[config.mk]
export PLATFORM = asap7
export DESIGN_NAME = msr_seq_shifter
export DESIGN_NICKNAME = d
export VERILOG_FILES = /design/src/rtl/msr_seq_shifter.sv
export SDC_FILE = /design/constraint.sdc
export NUM_CORES = 1
export LEC_CHECK = 0
export ABC_AREA = 1
export BUFFER_PORTS_ARGS = -buffer_cell BUFx2_ASAP7_75t_R
export CORE_AREA = 1 1 8.3 7.8
export CORNER = TC
export DETAILED_ROUTE_END_ITERATION = 6
export DIE_AREA = 0 0 9.3 8.8
export PLACE_DENSITY = 0.75
export SLEW_MARGIN = 20
export SYNTH_ARGS = -nofsm -noshare
export SYNTH_HDL_FRONTEND = slang
export SYNTH_SLANG_ARGS = --single-unit
[constraint.sdc]
# times in ps, capacitances in fF
create_clock -name clk -period 553 [get_ports clk]
set_input_delay 0 -clock clk [delete_from_list [all_inputs] [get_ports clk]]
set_output_delay 0 -clock clk [all_outputs]
set_load 2 [all_outputs]
[src/rtl/msr_seq_shifter.sv]
// msr_seq_shifter: WIDTH-bit shift/rotate register that executes multi-step
// commands (one step per clock) with a start/busy/done handshake, plus
// parallel load and serial in/out.
// Optional build macro MSR_DOUBLE_STEP_EN: two steps per RUN cycle, with the
// final odd step done singly. Final PO is the same as in the default build.
module msr_seq_shifter #(
  parameter int WIDTH = 8,
  parameter int AMT_W = 3
) (
  input  logic             clk,
  input  logic             rst,
  input  logic             load,
  input  logic [WIDTH-1:0] load_val,
  input  logic             start,
  input  logic [2:0]       mode,
  input  logic [AMT_W-1:0] amt,
  input  logic             sin,
  output logic [WIDTH-1:0] PO,
  output logic             sout,
  output logic             busy,
  output logic             done
);

  typedef enum logic {IDLE, RUN} state_t;

  localparam logic [2:0] M_ROR = 3'b001;
  localparam logic [2:0] M_ROL = 3'b010;
  localparam logic [2:0] M_SHR = 3'b011;
  localparam logic [2:0] M_SHL = 3'b100;
  localparam logic [2:0] M_SRA = 3'b101;

  state_t           state, state_nxt;
  logic [2:0]       mode_q, mode_nxt;
  logic [AMT_W-1:0] cnt, cnt_nxt;
  logic [WIDTH-1:0] po_nxt;
  logic             sout_nxt, busy_nxt, done_nxt;
  logic [WIDTH:0]   r1;
`ifdef MSR_DOUBLE_STEP_EN
  logic [WIDTH:0]   r2;
`endif

  // One step of the selected operation; result is {new sout, new PO}.
  // HOLD and the unused codes keep both PO and sout.
  function automatic logic [WIDTH:0] step_fn(input logic [2:0] m,
                                             input logic [WIDTH-1:0] v,
                                             input logic s_in,
                                             input logic s_out);
    logic signed [WIDTH-1:0] sv;
    sv = $signed(v) >>> 1;
    case (m)
      M_ROR:   return {v[0], v[0], v[WIDTH-1:1]};
      M_ROL:   return {v[WIDTH-1], v[WIDTH-2:0], v[WIDTH-1]};
      M_SHR:   return {v[0], s_in, v[WIDTH-1:1]};
      M_SHL:   return {v[WIDTH-1], v[WIDTH-2:0], s_in};
      M_SRA:   return {v[0], sv};
      default: return {s_out, v};
    endcase
  endfunction

  // Next-state and datapath: IDLE accepts load/start, RUN steps and counts down.
  always_comb begin
    state_nxt = state;
    mode_nxt  = mode_q;
    cnt_nxt   = cnt;
    po_nxt    = PO;
    sout_nxt  = sout;
    busy_nxt  = busy;
    done_nxt  = 1'b0;
    r1        = step_fn(mode_q, PO, sin, sout);
`ifdef MSR_DOUBLE_STEP_EN
    r2        = step_fn(mode_q, r1[WIDTH-1:0], sin, r1[WIDTH]);
`endif
    case (state)
      IDLE: begin
        if (load) begin
          // load wins over a simultaneous start; that start is dropped
          po_nxt = load_val;
        end else if (start) begin
          if (amt == '0) begin
            done_nxt = 1'b1;
          end else begin
            mode_nxt  = mode;
            cnt_nxt   = amt;
            busy_nxt  = 1'b1;
            state_nxt = RUN;
          end
        end
      end
      RUN: begin
`ifdef MSR_DOUBLE_STEP_EN
        if (cnt > AMT_W'(1)) begin
          {sout_nxt, po_nxt} = r2;
          cnt_nxt = cnt - AMT_W'(2);
        end else begin
          {sout_nxt, po_nxt} = r1;
          cnt_nxt = cnt - AMT_W'(1);
        end
        if (cnt <= AMT_W'(2)) begin
`else
        {sout_nxt, po_nxt} = r1;
        cnt_nxt = cnt - AMT_W'(1);
        if (cnt == AMT_W'(1)) begin
`endif
          busy_nxt  = 1'b0;
          done_nxt  = 1'b1;
          state_nxt = IDLE;
        end
      end
      default: state_nxt = IDLE;
    endcase
  end

  // State, counter and register update; async reset clears everything.
  always_ff @(posedge clk or posedge rst) begin
    if (rst) begin
      state  <= IDLE;
      mode_q <= '0;
      cnt    <= '0;
      PO     <= '0;
      sout   <= 1'b0;
      busy   <= 1'b0;
      done   <= 1'b0;
    end else begin
      state  <= state_nxt;
      mode_q <= mode_nxt;
      cnt    <= cnt_nxt;
      PO     <= po_nxt;
      sout   <= sout_nxt;
      busy   <= busy_nxt;
      done   <= done_nxt;
    end
  end

endmodule

After elaboration in Yosys (flattened, before gate mapping)
Index checks and enable logic that the tools add are counted.

Output and inout port bits: 11. Register bits after elaboration: 18.

Bitwise logic cells: 3. Multiplexer cells: 22. Reduce and logical (&&, ||, !) cells: 8. Eq/ne operators: 14. Add/sub/neg operators: 1.

Operators by type and width (number): 9-bit one-hot mux with 5 select lines (1); 8-bit one-hot mux with 2 select lines (1); 1-bit two-way mux (12); 2-bit != test, second input constant (5); 3-bit two-way mux (3); 8-bit two-way mux (1); 4-bit AND reduction (2); 3-bit by 1-bit equality test with 1-bit output, second input constant (2); 3-bit by 2-bit equality test with 1-bit output, second input constant (2); 3-bit equality test, second input constant (2); 6-bit by 1-bit != test with 1-bit output, second input constant (1); 1-bit one-hot mux with 2 select lines (3); 3-bit one-hot mux with 2 select lines (1); 3-bit AND reduction (2); 5-bit by 1-bit != test with 1-bit output, second input constant (1); 5-bit nonzero test (1); 2-bit AND reduction (2); 3-bit zero test (1); 1-bit NOT (3); 3-bit by 1-bit subtractor with 3-bit output, second input constant (1); 2-bit by 1-bit != test with 1-bit output, second input constant (1).

Logic depth before layout (Yosys ltp)
Gate-level depths: netlist (run 1).

Depth after elaboration: 5. Gate-level depth with buffers: 8. Depth with buffers taken out: 7.

Worst setup path before layout (run 1)
OpenSTA, ideal clock, no wires.

Path type: flip-flop to flip-flop. From: reg mode_q[1]. To: reg PO[0]. Buffers on the path: 1. Setup time: 24.9 ps. Data required time: 528.1 ps. Clock period less this slack: 258.5 ps. Arrival: 233.5 ps. Stages on the path, launching flop included: 7. Setup slack: 294.5 ps. Cell sequence: DFFASRHQNx1 BUFx6f XOR2x2 NOR2x2 AOI21x1 NAND2x1 OAI21x1.

Longest elaborated chain between the ends: 3. Elaborated cells on any way between the ends: 9. Those cells by class: 6 x eq/ne; 2 x mux; 1 x reduce/logical.

Ends and longest elaborated chain: from (decl) (RTL line 33) `logic [2:0] mode_q, mode_nxt;`; from (signal assigned) (RTL line 125) `mode_q <= mode_nxt;`; 3-bit equality test (tied with other cells) (RTL line 50) `case (m)`; 9-bit one-hot mux with 5 select lines / 6-bit by 1-bit != test with 1-bit output (equally long branches); 8-bit one-hot mux with 2 select lines / 2-bit AND reduction (equally long branches); to (signal assigned) (RTL line 127) `PO <= po_nxt;`; to (decl) (RTL line 18) `output logic [WIDTH-1:0] PO,`.

Several ways; a longest one is shown, not always the timed one. A chain may end at the register's enable or synchronous reset.

Final worst setup path (run 1)
From: reg state. To: reg cnt[2].

Longest elaborated chain between the ends: 3. Elaborated cells on any way between the ends: 6. Those cells by class: 3 x eq/ne; 1 x mux; 1 x bitwise; 1 x reduce/logical.

Ends and longest elaborated chain: from (decl) (RTL line 32) `state_t state, state_nxt;`; from (signal assigned) (RTL line 124) `state <= state_nxt;`; 1-bit NOT (no line); 2-bit != test (no line); 3-bit AND reduction (no line); to (signal assigned) (RTL line 126) `cnt <= cnt_nxt;`; to (decl) (RTL line 34) `logic [AMT_W-1:0] cnt, cnt_nxt;`.

Several ways; a longest one is shown, not always the timed one.

==> results of run 1 <==
[power breakdown]
part           internal [mW]  leakage, nW  switching [mW]
clock network         0.0117        0.443          0.0130
registers             0.0696         3.15          0.0338
logic                 0.0895         12.2           0.140
total                  0.171         15.8           0.186
[registers in the layout, summed over array words and instances (netlist names)]
register,cells
state,1
sout,1
mode_q,3
cnt,3
busy,1
PO,8
done,1
[cell type report]
class	instances	area, sq um	area share
multi-input combinational	103	11.3	0.443
timing repair buffer	52	3.79	0.148
sequential	18	6.82	0.267
tie	18	0.787	0.0308
inverter	23	1.02	0.0400
tap	48	1.40	0.0548
clock buffer	4	0.394	0.0154
[placed cells by master, fill, tap and decap left out, types with 2 or more instances in the layout]
cell,n
BUFx2,55
OAI21x1,28
INVx1,22
DFFASRHQNx1,18
TIEHIx1,18
NOR2x1,15
NAND2x1,12
AOI21x1,11
NAND3x1,9
OR2x2,8
AO21x1,6
AND3x1,2
NOR3x1,2
OA21x2,2
[logic make-up (layout without fill, tap and decap cells)]
kind of cell | after synthesis | in the layout
simple gates | 52 | 52
compound gates | 49 | 49
buf+inv | 31 | 79
flops | 18 | 18
xor+xnor | 2 | 2
other cells | 1 | 18
[cell usage after synthesis]
| cell type | number | area share |
|---|---|---|
| AO21x1 | 6 | 0.026 |
| BUFx2 | 4 | 0.015 |
| NOR3x1 | 2 | 0.016 |
| DFFASRHQNx1 | 18 | 0.34 |
| NAND3x1 | 9 | 0.072 |
| OR3x1 | 1 | 0.0044 |
| NOR2x1 | 15 | 0.066 |
| INVx1 | 22 | 0.048 |
| BUFx5 | 1 | 0.0058 |
| TIEHIx1 | 1 | 0.0022 |
| NOR2x2 | 1 | 0.0073 |
| AND4x1 | 1 | 0.0051 |
| OAI22x1 | 1 | 0.0073 |
| AOI21x1 | 11 | 0.064 |
| OA21x2 | 2 | 0.010 |
| XOR2x2 | 1 | 0.0080 |
| INVx2 | 1 | 0.0029 |
| BUFx3 | 1 | 0.0044 |
| XNOR2x2 | 1 | 0.0080 |
| BUFx6f | 2 | 0.015 |
| AND3x1 | 2 | 0.0088 |
| OR2x2 | 8 | 0.035 |
| AND2x2 | 1 | 0.0044 |
| OAI21x1 | 28 | 0.16 |
| NAND2x1 | 12 | 0.053 |
| AOI22x1 | 1 | 0.0073 |
[worst register-to-register path, delay by kind of cell (launching register included)]
family                 cells  stage delay, ps
buffers and inverters      1              65
flip-flops                 1             125
AND/OR/NAND/NOR            5             225
[final timing paths]
check,from,to,slack (ps),cells after the start
worst max register to register,state,cnt[2],125,6
worst max-delay path,state,cnt[2],125,6
min in group clk,sin,PO[0],3,5
max in group asynchronous,rst,PO[1],519,3
worst min-delay path,rst,done,3,3
worst min register to register,sout,sout,65,3
[stage by stage]
| stage | std cells | hold slack, ps | instance area (sq um) |
|---|---|---|---|
| 2_1_floorplan | 170 | 4.82 | 20.7 |
| 3_5_place_dp | 239 | 24.9 | 23.5 |
| 6_report | 266 | 2.66 | 25.5 |
| 3_3_place_gp | 239 | 25.2 | 23.5 |
| 5_1_grt | 266 | 1.83 | 25.5 |
| 4_1_cts | 266 | 1.20 | 25.5 |
[layer usage]
| layer | share of wire | vias up | wire length (um) | global-route usage |
|---|---|---|---|---|
| M5 | 0.053 | 0 | 20 | 0.0288 |
| M4 | 0.084 | 17 | 32 | 0.0180 |
| M1 | - | 605 | - | - |
| M6 | 0 | 0 | 0 | 0 |
| M2 | 0.41 | 818 | 156 | 0.138 |
| M3 | 0.44 | 83 | 169 | 0.106 |
| M7 | 0 | - | 0 | 0 |
==> impl_metrics.ini, run 1 <==
[logic_synthesis]
synth.cell_area_sq_um = 20.0
synth_simple_gate_area_frac = 0.271
synth_compound_gate_area_share = 0.279
synth_comb_area_leader = compound AO/OA/AOI/OAI gates
seq_total_area_yosys = 0.341
netlist-cell-type-count = 26
ys_seq_elements = 18
synth_xor_xnor_area_share = 0.0160
synthesis.instances = 153
yosysWarnings = 1
synth_adder_area_share = 0
synth.avg_cell_area_sq_um = 0.131

[clock_tree]
tritoncts = done
ctsResizeCount = 0
htree_num_levels = 1
clkLatencyLatePin_ps = 46
holdBufCountCts = 23
cts.repair_timing.setup_buffer_count = 0
clk_transition_reported_paths_ps = 34
numCtsBuffers = 3
clkSinkCount = 18
clock_tree.buffer_depth = 2
root_buffer_master = BUFx2

[place]
buffer_ports.inserted = 29
post-place-ws_ps = 121
dp_hpwl_um = 279
gp_congestion = 0.502

[pwr]
p_leak_nw = 15.8
fin_total_pwr_uw = 357
ir_drop_uv = 2470
total_power_per_unit_cell_area_nw_per_um2 = 14000

[timing]
finalMaxSlewViolations = 0
layout_worst_path_cycle_share = 0.774
fin_skew_ps = 3.74
setup_viol_count_final = 0
fmaxAchievable_mhz = 2340
tightest_slew_ps = 159
timing.setup.tns_ps = 0
worst_slew_margin_rel = 0.502
rsz0062_at_grt = false
final.setup.worst_slack_ps = 125
timing.final.crit_period_ps = 428
report.final.hold_viol_count = 0

[worst_setup_path]
worstPathArrival_ps = 461
dominant_delay_contributor_by_cell_family_on_the_critical_path = simple AND/OR/NAND/NOR gates
path_buf_inv = 1
slowest_stage = DFFASRHQNx1
critical_path_required_ps = 586
cp-start-kind = register
critical_path.endpoint_type = register
critical_path_peak_fanout = 15
crit_path_max_incr_delay_ps = 125
critical_path.cell_chain = INVx2 -> NOR2x1 -> NAND2x1 -> NOR2x1 -> OR3x1 -> NAND2x1
criticalPathCategory = reg -> reg

[floorplanning]
core_region_area_sq_um = 46.9
die_height_um = 8.80
die_width_um = 9.30
dieArea_sq_um = 81.8
io_pins = 30
floorplan.rows = 24
floorplan.initialDensity = 0.426

[global_routing]
grt_first_pass_wirelength_um = 614
grt_pass1_vias = 1391
grt_remaining_overflow = 0
grt_use_total = 0.0592
grt_max_degree = 19

[drt]
drt_iter0_markers = 35
drc = 0
wl_per_cell_um = 1.43
detail_route.vias_per_cell = 5.73
drtPass1Iterations = 2
antenna_violating_nets_left = 0
wirelength_um = 380
routed-via-count = 1523

[finish]
layout-drive-gt1-share = 0.326
finalNetCount = 238
ant_cells = 0
area.growth.synth_to_final_pct = 27.7
layout.filler_cells = 259
fin_util = 0.544

[flow_run]
max_capacitance_violation_count = 0

[status]
outcome = completed

[hold_path]
worst_hold_path_type = in -> async
(Power assumes the default switching activity.)
==> run 2, diff against run 1 <==
--- a/config.mk
+++ b/config.mk
@@ -5,13 +5,13 @@
 export SDC_FILE = /design/constraint.sdc
 export NUM_CORES = 1
 export LEC_CHECK = 0
-export ABC_AREA = 1
+export ABC_AREA = 0
 export BUFFER_PORTS_ARGS = -buffer_cell BUFx2_ASAP7_75t_R
-export CORE_AREA = 1 1 8.3 7.8
+export CORE_AREA = 1 1 7.7 7.3
 export CORNER = TC
 export DETAILED_ROUTE_END_ITERATION = 6
-export DIE_AREA = 0 0 9.3 8.8
-export PLACE_DENSITY = 0.75
+export DIE_AREA = 0 0 8.7 8.3
+export PLACE_DENSITY = 0.78
 export SLEW_MARGIN = 20
 export SYNTH_ARGS = -nofsm -noshare
 export SYNTH_HDL_FRONTEND = slang
==> constraint.sdc (replaced) <==
# times in ps, capacitances in fF
create_clock -name clk -period 350 [get_ports clk]
set_input_delay 0 -clock clk [delete_from_list [all_inputs] [get_ports clk]]
set_output_delay 0 -clock clk [all_outputs]
set_load 2 [all_outputs]
==> run 2 against run 1 <==
  * Synthesized cell count fell by 18%
  * Core utilization rose by 0.13 points
  * Clock skew fell by 0.084 ps
  * Critical endpoint is now PO[2]
  * Power rose by 18%
  * Clock power rose by 54%
  * Flip-flop and latch count did not move
==> impl_metrics.ini, run 2 <==
[clock_tree]
clkSinkCount = 18
tritoncts = done
cts.repair_timing.setup_buffer_count = 0
clock_tree.buffer_depth = 2
numCtsBuffers = 3
clkLatencyLatePin_ps = 46
clk_transition_reported_paths_ps = 33
root_buffer_master = BUFx2
holdBufCountCts = 24
ctsResizeCount = 0
htree_num_levels = 1

[pwr]
ir_drop_uv = 4840
total_power_per_unit_cell_area_nw_per_um2 = 18700
switching_share = 0.417
cellInternalPower_uw = 246
clock_power_share = 0.090
seqPwrFrac = 0.323
p_leak_nw = 14.2
power_frac_comb = 0.587
p_switching_uw = 176

[drt]
detail_route.vias_per_cell = 5.70
wirelength_um = 328
routed-via-count = 1374
drc = 0
drt_iter0_markers = 40
wl_per_cell_um = 1.36
antenna_violating_nets_left = 0
drtPass1Iterations = 4

[logic_synthesis]
synthesis.instances = 126
ys_seq_elements = 18
yosys.area.top_type_share = 0.409
netlist-cell-type-count = 29
synth.avg_cell_area_sq_um = 0.132
yosys.area.top_type = DFFASRHQNx1
post_synth_main_area_contributors = DFFASRHQNx1, AND3x1, AO21x1
synthArstFlopShare = 1.00
synth-main-ff-cell = DFFASRHQNx1
most_used_standard_cells_in_the_synthesized_netlist = INVx1, AND3x1, DFFASRHQNx1
yosysWarnings = 1
synth_most_common_cell = INVx1
synth.cell_area_sq_um = 16.7
seq_total_area_yosys = 0.409

[worst_setup_path]
cp-start-kind = register
critical_path_required_ps = 380
critical_path.endpoint_type = register
slowest_stage = DFFASRHQNx1
critical_path_peak_fanout = 10
worstPathArrival_ps = 279
criticalPathCategory = reg -> reg
dominant_delay_contributor_by_cell_family_on_the_critical_path = flip-flops
crit_path_max_incr_delay_ps = 97
path_buf_inv = 0
critical_path.cell_chain = XOR2x2 -> AND3x1 -> AO21x1 -> AO221x1

[finish]
finalNetCount = 215
layout.filler_cells = 247
mostFrequentLayoutCell = BUFx2
multiInputGateArea_sq_um = 8.14
ant_cells = 0
layout-drive-gt1-share = 0.364
register_area_sq_um = 6.82
area.growth.synth_to_final_pct = 35.0
mostFrequentLayoutCells = BUFx2, INVx1, DFFASRHQNx1, TIEHIx1, AND3x1
top_regs = PO (8), cnt (3), mode_q (3)
largest_reg_flops = 8
regMostFlops = PO

[timing]
worst_slew_margin_rel = 0.533
finalMaxSlewViolations = 0
report.final.hold_viol_count = 0
fin_skew_ps = 3.65
fmaxAchievable_mhz = 4010
setup_viol_count_final = 0
tightest_slew_ps = 149
rsz0062_at_grt = false
layout_worst_path_cycle_share = 0.712
timing.setup.tns_ps = 0
final_layout_worst_hold_slack_ps = 1.27
timing.final.crit_period_ps = 249

[global_routing]
gr-max-usage-layer = M2
grt_pass1_vias = 1400
gr-usage-m2 = 0.129
m4_resource_use_gr = 0.0204
groute.layer.m3.usage = 0.123
grt_max_degree = 19
grt_use_total = 0.0593
grt_first_pass_wirelength_um = 568
grt_remaining_overflow = 0

[floorplanning]
dieArea_sq_um = 72.2
die_width_um = 8.70
core_region_area_sq_um = 41.2
io_pins = 30
floorplan.initialDensity = 0.404
floorplan.rows = 23
die_height_um = 8.30

[place]
buffer_ports.inserted = 29
dp_hpwl_um = 242
gp_congestion = 0.490

[status]
outcome = completed

[hold_path]
worst_hold_path_type = in -> async

[flow_run]
max_capacitance_violation_count = 0
-- run 2: kinds of logic after synthesis --
kind of cell,synth area share
buf+inv,0.101
simple gates,0.237
flops,0.409
other cells,0.00262
xor+xnor,0.0192
compound gates,0.232
-- run 2: final timing paths --
kind	from	endpoint	slack (ps)	cells past startpoint
min	rst	PO[5]	1	3
max in group asynchronous	rst	PO[7]	320	3
max reg2reg	mode_q[1]	PO[2]	101	4
max	mode_q[1]	PO[2]	101	4
min reg2reg	busy	busy	57	1
min in group clk	load_val[0]	PO[0]	2	5
-- run 2: cell type report --
type | instances | share of cell area
Clock buffer | 4 | 0.0175
Inverter | 22 | 0.0440
Sequential cell | 18 | 0.303
Tie cell | 18 | 0.0350
Timing Repair Buffer | 55 | 0.179
Tap cell | 46 | 0.0596
Multi-Input combinational cell | 78 | 0.361
-- run 2: stage by stage --
step	worst slack [ps]	instance area [sq um]	utilization	power [mW]	instances
finish	101	22.5	0.546	0.421	241
CTS	100	22.5	0.546	0.424	241
global route	91.2	22.5	0.546	0.439	241
global placement	105	20.4	0.494	0.377	213
floorplan	130	17.4	-	0.344	143
detailed placement	99.4	20.4	0.494	0.379	213
-- run 2: power by group through the flow --
stage	clock network, mW	registers [mW]	logic [mW]
6_report	0.0380	0.136	0.247
5_1_grt	0.0395	0.138	0.261
4_1_cts	0.0384	0.136	0.249
3_5_place_dp	0	0.139	0.240
3_3_place_gp	0	0.138	0.239
2_1_floorplan	0	0.127	0.217
-- run 2: metal layers --
metal | wire length [um] | up-vias
M1 | - | 554
M2 | 127 | 722
M3 | 156 | 82
M4 | 34 | 16
M5 | 9 | 0
M6 | 0 | 0
M7 | 0 | -
-- run 2: worst min-delay path, delay by kind of cell --
family                 cells  cell delay [ps]
buffers and inverters      3               90
==> run 3, diff against run 2 <==
--- a/config.mk
+++ b/config.mk
@@ -5,13 +5,13 @@
 export SDC_FILE = /design/constraint.sdc
 export NUM_CORES = 1
 export LEC_CHECK = 0
-export ABC_AREA = 0
+export ABC_AREA = 1
 export BUFFER_PORTS_ARGS = -buffer_cell BUFx2_ASAP7_75t_R
-export CORE_AREA = 1 1 7.7 7.3
+export CORE_AREA = 1 1 8.3 7.8
 export CORNER = TC
 export DETAILED_ROUTE_END_ITERATION = 6
-export DIE_AREA = 0 0 8.7 8.3
-export PLACE_DENSITY = 0.78
+export DIE_AREA = 0 0 9.3 8.8
+export PLACE_DENSITY = 0.75
 export SLEW_MARGIN = 20
 export SYNTH_ARGS = -nofsm -noshare
 export SYNTH_HDL_FRONTEND = slang
==> constraint.sdc (replaced) <==
# times in ps, capacitances in fF
create_clock -name clk -period 250 [get_ports clk]
set_input_delay 0 -clock clk [delete_from_list [all_inputs] [get_ports clk]]
set_output_delay 0 -clock clk [all_outputs]
set_load 2 [all_outputs]
==> run 3 against run 2 <==
  * Worst hold slack better by 0.87 ps
  * Sequential power up 47%
  * Sequential share of layout area down 5.4 points
  * Core utilization up 3.8 points
  * Critical path type unchanged
==> impl_metrics.ini, run 3 (synthesis results as in run 1) <==
[finish]
mostFrequentLayoutCell = BUFx2
layout-drive-gt1-share = 0.377
layout.filler_cells = 278
largest_reg_flops = 8
finalNetCount = 256
fin_area_sq_um = 27.4
area.growth.synth_to_final_pct = 36.8
fin_util = 0.583
ant_cells = 0
mostFrequentLayoutCells = BUFx2, OAI21x1, INVx1
regMostFlops = PO
top_regs = PO (8), cnt (3), mode_q (3)

[timing]
fmaxAchievable_mhz = 4140
setup_viol_count_final = 0
report.final.hold_viol_count = 0
final.setup.worst_slack_ps = 8.53
tightest_slew_ps = 159
finalMaxSlewViolations = 0
timing.final.crit_period_ps = 241
fin_skew_ps = 3.64
layout_worst_path_cycle_share = 0.966
worst_slew_margin_rel = 0.504
final_layout_worst_hold_slack_ps = 2.14

[global_routing]
grt_remaining_overflow = 0
grt_max_degree = 19
grt_first_pass_wirelength_um = 671
grt_pass1_vias = 1557
grt_use_total = 0.0628

[hold_path]
hold_crit_depth = 5
min_from = sin
timing.hold.worst_endpoint = PO[0]
worst_hold_path_type = in -> reg

[place]
buffer_ports.inserted = 29
gp_congestion = 0.525
post-place-ws_ps = -3.08
detailed_place.area_sq_um = 24.7
dp_hpwl_um = 291

[floorplanning]
io_pins = 30
dieArea_sq_um = 81.8
floorplan.initialDensity = 0.426
die_width_um = 9.30
die_height_um = 8.80
floorplan.rows = 24
core_region_area_sq_um = 46.9

[pwr]
ir_drop_uv = 6050
p_leak_nw = 18.4
fin_total_pwr_uw = 875
total_power_per_unit_cell_area_nw_per_um2 = 32000

[flow_run]
max_capacitance_violation_count = 0

[drt]
drc = 0
detail_route.vias_per_cell = 5.42
wirelength_um = 387
drtPass1Iterations = 3
route.m3.wl_um = 167
wl_m2_um = 169
m4WireLength_um = 30
routed-via-count = 1539
wl_per_cell_um = 1.36
drt_iter0_markers = 16
antenna_violating_nets_left = 0

[clock_tree]
clkLatencyLatePin_ps = 46
htree_num_levels = 1
tritoncts = done
clkSinkCount = 18
numCtsBuffers = 3
ctsResizeCount = 0
clk_transition_reported_paths_ps = 35
root_buffer_master = BUFx2
clock_tree.buffer_depth = 2

[worst_setup_path]
critPathLaunch = mode_q[2]
critical_path.reg2reg.startpoint = mode_q[2]
cp-start-kind = register
criticalPathCategory = reg -> reg
worstPathArrival_ps = 272
critical_path_peak_fanout = 8
critical_path.endpoint_type = register
critical_path_required_ps = 280
reg2regPathDepth = 7
register_to_register_setup_slack_ps = 9
r2r-end = PO[7]

[status]
outcome = completed
[run 3: cell count changes in the layout (fill, tap and decap cells not counted), moves of 8 or more]
cell and change:
AND3x1 -16, AOI21x1 +8, BUFx3 +8, NOR2x1 +11
NAND3x1 +9, OAI21x1 +26
[run 3: how the worst max path moves through the flow]
stage	endpoint	slack, ps	cells after the start
CTS	PO[7]	5	7
finish	PO[7]	9	7
global placement	PO[0]	4	5
floorplan	PO[0]	-8	6
global route	PO[7]	-0.07	7
detailed placement	PO[0]	-3	5
[run 3: timing repair]
item,in CTS,in global routing
hold buffers,26,0
endpoints found under the hold margin,34,0
pin swaps,1,0
cloned,0,0
setup endpoints to repair,6,1
setup buffers,2,1
[run 3: metal layers]
metal / part of all wire / GRT usage
M5: 0.049 / 0.0252
M3: 0.43 / 0.115
M4: 0.078 / 0.0120
M7: 0 / 0
M2: 0.44 / 0.155
M6: 0 / 0
[run 3: worst max-delay path, stage by stage, from the launching register on]
cell	delay [ps]
DFFASRHQNx1	77
BUFx3	30
XNOR2x2	30
BUFx3	28
NOR2x1	21
NOR2x1	16
OAI21x1	13
OAI21x1	10
[run 3: layout make-up]
| type | instances | area [sq um] | area share |
|---|---|---|---|
| clock buffer | 4 | 0.394 | 0.0144 |
| inverter | 23 | 1.02 | 0.0373 |
| multi-input combinational | 103 | 11.3 | 0.414 |
| sequential | 18 | 6.82 | 0.249 |
| tap | 48 | 1.40 | 0.0512 |
| tie | 18 | 0.787 | 0.0288 |
| timing repair buffer | 70 | 5.61 | 0.205 |
[run 3: report_power, final]
group | switching [mW] | total (mW) | internal (mW)
registers | 0.0456 | 0.200 | 0.154
clock network | 0.0284 | 0.0542 | 0.0258
logic | 0.358 | 0.622 | 0.264
[run 3: stage by stage]
stage,TNS (ps),instances
2_1_floorplan,-44.9,170
3_3_place_gp,0,251
3_5_place_dp,-3.48,251
4_1_cts,0,283
5_1_grt,-0.0657,284
6_report,0,284
